==> src/rtl/bw_icache_fill_ctrl_pkg.sv <==
// rfBlackWidowPkg: shared I$ geometry and refill controller state encoding.
package rfBlackWidowPkg;
  typedef enum logic [1:0] {IDLE, FILL, TAGWR, RESTART} fill_state_e;
  localparam int ICACHE_LINE_BYTES = 128;
  localparam int ICACHE_BEATS = 8;
  localparam int ICACHE_IDX_LSB = $clog2(ICACHE_LINE_BYTES);
  localparam int ICACHE_IDX_MSB = 13;
  localparam int ICACHE_BEAT_W = $clog2(ICACHE_BEATS);
endpackage

==> src/rtl/bw_icache_tagcmp.sv <==
// bw_icache_tagcmp: 4-way tag compare with lowest-way-wins priority encode.
module bw_icache_tagcmp #(
  parameter int TW = 25,
  parameter int WAYS = 4
) (
  input  logic [WAYS-1:0][TW-1:0] i_tag,
  input  logic [TW-1:0]           i_ref,
  output logic                    o_any,
  output logic [1:0]              o_way
);
  logic [WAYS-1:0] w_m;
  for (genvar g = 0; g < WAYS; g++) begin : g_cmp
    assign w_m[g] = i_tag[g] == i_ref;
  end
  assign o_any = |w_m;
  assign o_way = w_m[0] ? 2'd0 : w_m[1] ? 2'd1 : w_m[2] ? 2'd2 : 2'd3;
endmodule

==> src/rtl/bw_icache_fill_ctrl.sv <==
// bw_icache_fill_ctrl: I$ hit detect plus 8-beat line refill; the tag is written
// only after the whole line has landed so a partial line can never hit.
module bw_icache_fill_ctrl
  import rfBlackWidowPkg::*;
#(
  parameter int AWID = 32,
  parameter int LINES = 128,
  parameter int WAYS = 4,
  parameter int BUSWID = 128
) (
  input  logic                                   clk,
  input  logic                                   rst_n,
  input  logic                                   fetch_v,
  input  logic [AWID-1:0]                        fetch_ip,
  input  logic [WAYS-1:0][AWID-ICACHE_IDX_LSB-1:0] tag_i,
  output logic                                   hit_o,
  output logic [1:0]                             hit_way_o,
  output logic                                   stall_o,
  output logic                                   fault_o,
  output logic                                   cyc_o,
  output logic                                   stb_o,
  output logic [AWID-1:0]                        adr_o,
  input  logic                                   ack_i,
  input  logic                                   err_i,
  input  logic [BUSWID-1:0]                      dat_i,
  output logic                                   dwr_o,
  output logic [1:0]                             dway_o,
  output logic [$clog2(LINES)-1:0]               dline_o,
  output logic [ICACHE_BEAT_W-1:0]               dbeat_o,
  output logic [BUSWID-1:0]                      ddat_o,
  output logic                                   wr_o,
  output logic [AWID-1:0]                        ipo_o,
  output logic [1:0]                             way_o
);
  localparam int TW = AWID - ICACHE_IDX_LSB;
  localparam int LW = $clog2(LINES);
  localparam int OFF = ICACHE_IDX_LSB - ICACHE_BEAT_W;
  fill_state_e r_state, w_next;
  logic [AWID-1:0] r_ip;
  logic r_lk_v, r_fault;
  logic [ICACHE_BEAT_W-1:0] r_beat;
  logic [1:0] r_rr, w_way;
  logic w_any, w_miss, w_fill, w_ack, w_last, w_take;
  bw_icache_tagcmp #(.TW(TW), .WAYS(WAYS)) u_tagcmp (
    .i_tag(tag_i),
    .i_ref(r_ip[AWID-1:ICACHE_IDX_LSB]),
    .o_any(w_any),
    .o_way(w_way)
  );
  assign w_fill = r_state == FILL;
  assign hit_o = r_lk_v && w_any;
  assign hit_way_o = hit_o ? w_way : 2'd0;
  assign w_miss = r_lk_v && !w_any;
  assign stall_o = r_state != IDLE || w_miss;
  assign w_take = r_state == IDLE && fetch_v && !stall_o;
  assign w_ack = w_fill && ack_i && !err_i;
  assign w_last = r_beat == ICACHE_BEAT_W'(ICACHE_BEATS - 1);
  assign cyc_o = w_fill;
  assign stb_o = w_fill;
  assign adr_o = {r_ip[AWID-1:ICACHE_IDX_LSB], r_beat, {OFF{1'b0}}};
  assign dwr_o = w_ack;
  assign dway_o = r_rr;
  assign dline_o = r_ip[ICACHE_IDX_LSB +: LW];
  assign dbeat_o = r_beat;
  assign ddat_o = w_ack ? dat_i : '0;
  assign wr_o = r_state == TAGWR;
  assign ipo_o = r_ip;
  assign way_o = r_rr;
  assign fault_o = r_fault;
  always_comb begin
    w_next = r_state;
    w_next = r_state == IDLE ? (w_miss ? FILL : IDLE) :
             w_fill ? (err_i ? IDLE : (w_ack && w_last) ? TAGWR : FILL) :
             r_state == TAGWR ? RESTART : IDLE;
  end
  always_ff @(posedge clk or negedge rst_n) begin
    if (!rst_n) begin
      r_state <= IDLE;
      r_ip <= '0;
      r_lk_v <= 1'b0;
      r_fault <= 1'b0;
      r_beat <= '0;
      r_rr <= 2'd0;
    end else begin
      r_state <= w_next;
      r_lk_v <= w_take;
      if (w_take) r_ip <= fetch_ip;
      r_beat <= w_ack ? r_beat + ICACHE_BEAT_W'(1) : (w_fill && err_i) ? '0 : r_beat;
      r_rr <= wr_o ? r_rr + 2'd1 : r_rr;
      r_fault <= w_fill && err_i;
    end
  end
endmodule

==> config.mk <==
export PLATFORM = asap7
export DESIGN_NAME = bw_icache_fill_ctrl
export DESIGN_NICKNAME = d
export VERILOG_FILES = /design/src/rtl/bw_icache_fill_ctrl_pkg.sv /design/src/rtl/bw_icache_tagcmp.sv /design/src/rtl/bw_icache_fill_ctrl.sv
export SDC_FILE = /design/constraint.sdc
export NUM_CORES = 1
export LEC_CHECK = 0
export BUFFER_PORTS_ARGS = -buffer_cell BUFx2_ASAP7_75t_R
export CAP_MARGIN = 40
export CORE_AREA = 0.5 0.5 16.1 16.3
export CORNER = TC
export CTS_BUF_LIST = BUFx16f_ASAP7_75t_R
export CTS_CLUSTER_SIZE = 16
export DETAILED_ROUTE_END_ITERATION = 16
export DIE_AREA = 0 0 16.6 16.8
export GPL_ROUTABILITY_DRIVEN = 0
export HOLD_SLACK_MARGIN = 2.0
export PLACE_DENSITY_LB_ADDON = 0.05
export SETUP_SLACK_MARGIN = 15.0
export SYNTH_ARGS = -nofsm -noshare
export SYNTH_HDL_FRONTEND = slang
export SYNTH_SLANG_ARGS = --single-unit
==> constraint.sdc <==
# times in ps, capacitances in fF
create_clock -name clk -period 320 [get_ports clk]
set_input_delay 64 -clock clk [delete_from_list [all_inputs] [get_ports clk]]
set_output_delay 64 -clock clk [all_outputs]
set_load 10 [all_outputs]
==> run metrics <==
outcome finished with violations; failing checks setup timing; hold path cells 2; Data arrival, critical path 348 ps; Max-Cap Viols 0; max incr delay on CP 72 ps; Critical Path End stall_o; min-delay worst type input port to register; Synth warnings 1; period utilization 129%; routed vias 7,845; Layout area overhead 108%; Least-Margin Pin Slew 210 ps; worst-skew pair later-pin latency 42 ps; R2R setup slack -62 ps; cell count after synthesis 607; Setup Skew 3.24 ps; Rows 58; final WL 3.48 mm; RSZ-0062 raised after global routing yes; CTS clk-pin slew, worst paths 13 ps; kind of critical path register to output pin; CTS tree built; Worst setup EP type output pin; leakage 225 nW; r2r startpoint ipo_o[26]$_DFFE_PN0P_; Data required, critical path 256 ps; chip height 16.8 µm; largest net degree at the start of global routing 47; Post-synth ARST share 100%; clk buf depth 2; Reg-to-Reg End r_lk_v$_DFF_PN0_; largest area contributor in the netlist AND2x2; max_slew headroom 34.3%; H-tree levels 2; clock tree root driver cell BUFx16f; sequential cell area fraction in the yosys report 20.3%; register bit total from synthesis 41; IO buf count 475; Fillers 1,120; cell with the most instances after synthesis AND2x2; final max-slew violation count 0; top cells by area, synth AND2x2 (22%), DFFASRHQNx1 (20%), XOR2x2 (15%); Hold Vio Cnt, Final 0; Iter 0 DRT Violations 86; final net count 1,412; post-synth cell types 32; maximum vdd drop 6.38 mV; Placed Area 121 µm²; post-route cell area 159 µm²; first-pass GRT wire length 4.94 mm; total track usage 14.7%; Syn Std Cell Area 76.5 µm²; layout cell share with drive strength beyond 1 76.5%; initial core utilization 31.4%; residual DRC count 0; Horiz. Die Dim 16.6 µm; Yosys top cell area share 22.3%; total congestion overflow 0; CTS Buf Count 5; per-cell routed wire length 2.75 µm; first drt pass iteration count 4; minimum clock period 412 ps; Power per Cell Area 17,800 mW/mm²; Post-Syn Area per Cell 0.126 µm²; Worst Setup Start Kind register; setup ws final -92.4 ps; setup violators final 167; crit path launch ipo_o[26]$_DFFE_PN0P_; prevailing post-synth register cell DFFASRHQNx1; Antenna Cells 0; vias in the first global route 7,721; Die ar. 279 µm²; Util after Layout 65.3%; Register-to-Register Path Depth 10; core area 244 µm²; Max Fclk 2420 MHz; Post-synth top cells AND2x2 (195), BUFx2 (70), XOR2x2 (70); io pins 480; Crit-path slowest cell DFFASRHQNx1; CP Cell Sequence BUFx3 -> XOR2x2 -> AND4x1 -> AND3x1 -> AO22x2 -> OR3x1 -> NAND2x2 -> BUFx6f; DP HPWL 2.42 mm; DR vias/cell 6.21; # clock sinks 41; Max Fanout on Critical Path 5; post-route ant nets 0
layer usage:
layer	share of wire (%)	routed length, µm	track usage [%]
M2	33	1140	27.8
M7	0	0	0
M5	7.7	267	5.89
M3	48	1680	30.8
M4	11	386	7.11
M6	0	0	0
critical path, delay by kind of cell (launching register included):
family                 cells  cell delay (ps)
AND/OR/NAND/NOR            4              111
flip-flops                 1               72
buffers and inverters      2               56
XOR/XNOR                   1               33
AO/OA/AOI/OAI              1               32
worst min path at each step:
stage                      startpoint                     end  slack, ps
2_1_floorplan                   rst_n  dbeat_o[0]$_DFFE_PN0P_         43
3_3_place_gp   dbeat_o[2]$_DFFE_PN0P_  dbeat_o[2]$_DFFE_PN0P_         62
3_5_place_dp   dbeat_o[2]$_DFFE_PN0P_  dbeat_o[2]$_DFFE_PN0P_         62
4_1_cts                       fetch_v        r_lk_v$_DFF_PN0_         43
5_1_grt                       fetch_v        r_lk_v$_DFF_PN0_         41
6_report                      fetch_v        r_lk_v$_DFF_PN0_         43
cells by family after synthesis:
group	Yosys count	synth area share, %
flops	41	20.3
buf+inv	141	14.6
compound gates	41	9.92
other cells	2	0.114
simple gates	280	33.0
xor+xnor	102	22.0
report_power, final:
group / leakage, nW / internal, W / switching (W)
combinational: 215 / 0.00104 / 0.00128
sequential: 7.29 / 0.000261 / 0.0000740
clock: 2.71 / 0.000110 / 0.0000661
flip-flops by register name, summed over array words and instances (netlist names):
signal	count
r_state	2
dbeat_o	3
fault_o	1
dway_o	2
ipo_o	32
r_lk_v	1
cell type report:
cell class	count	area [µm²]	area share, %
clock buffer	5	1.60	1.01
clock inverter	2	0.146	0.0917
inverter	44	1.98	1.25
multi-input combinational	423	57.5	36.2
sequential	41	15.5	9.78
tap	116	3.38	2.13
tie	45	1.97	1.24
timing repair buffer	584	76.4	48.0
timing repair inverter	3	0.437	0.275
through the flow:
| step | TNS [ps] | power [W] | hold WS, ps | setup WS, ps | cells |
|---|---|---|---|---|---|
| after floorplan | -128 | 0.00202 | 42.8 | -46.4 | 650 |
| after global placement | -2477 | 0.00231 | 61.9 | -67.3 | 1204 |
| after detailed placement | -2476 | 0.00231 | 61.9 | -70.6 | 1204 |
| after CTS | -5426 | 0.00278 | 42.6 | -97.8 | 1254 |
| after global routing | -7120 | 0.00290 | 41.3 | -103 | 1263 |
| final | -5682 | 0.00283 | 42.6 | -92.4 | 1263 |
layout by cell type, fill, tap and decap left out, drive strengths merged:
| cell type | n |
|---|---|
| BUF | 589 |
| AND2 | 195 |
| XOR2 | 100 |
| INV | 49 |
| DFFASRHQN | 41 |
| TIEHI | 41 |
| NOR2 | 35 |
| AOI221 | 32 |
| AND4 | 20 |
| AND3 | 11 |
| NAND2 | 6 |
| AND5 | 6 |
| TIELO | 4 |
| OR3 | 3 |
| AO22 | 2 |
| AOI21 | 2 |
| OAI21 | 2 |
| OR2 | 2 |
| AO21 | 2 |
| XNOR2 | 2 |
| OR4 | 2 |
| AO32 | 1 |
timing repair:
action / 4_1_cts / 5_1_grt
setup endpoints to repair: 167 / 167
setup buffers: 23 / 15
hold buffers: 0 / 0
pin swaps: 73 / 52
resized for setup: 608 / 27
cloned: 20 / 1
No activity file was read; power rests on OpenSTA's default activity.
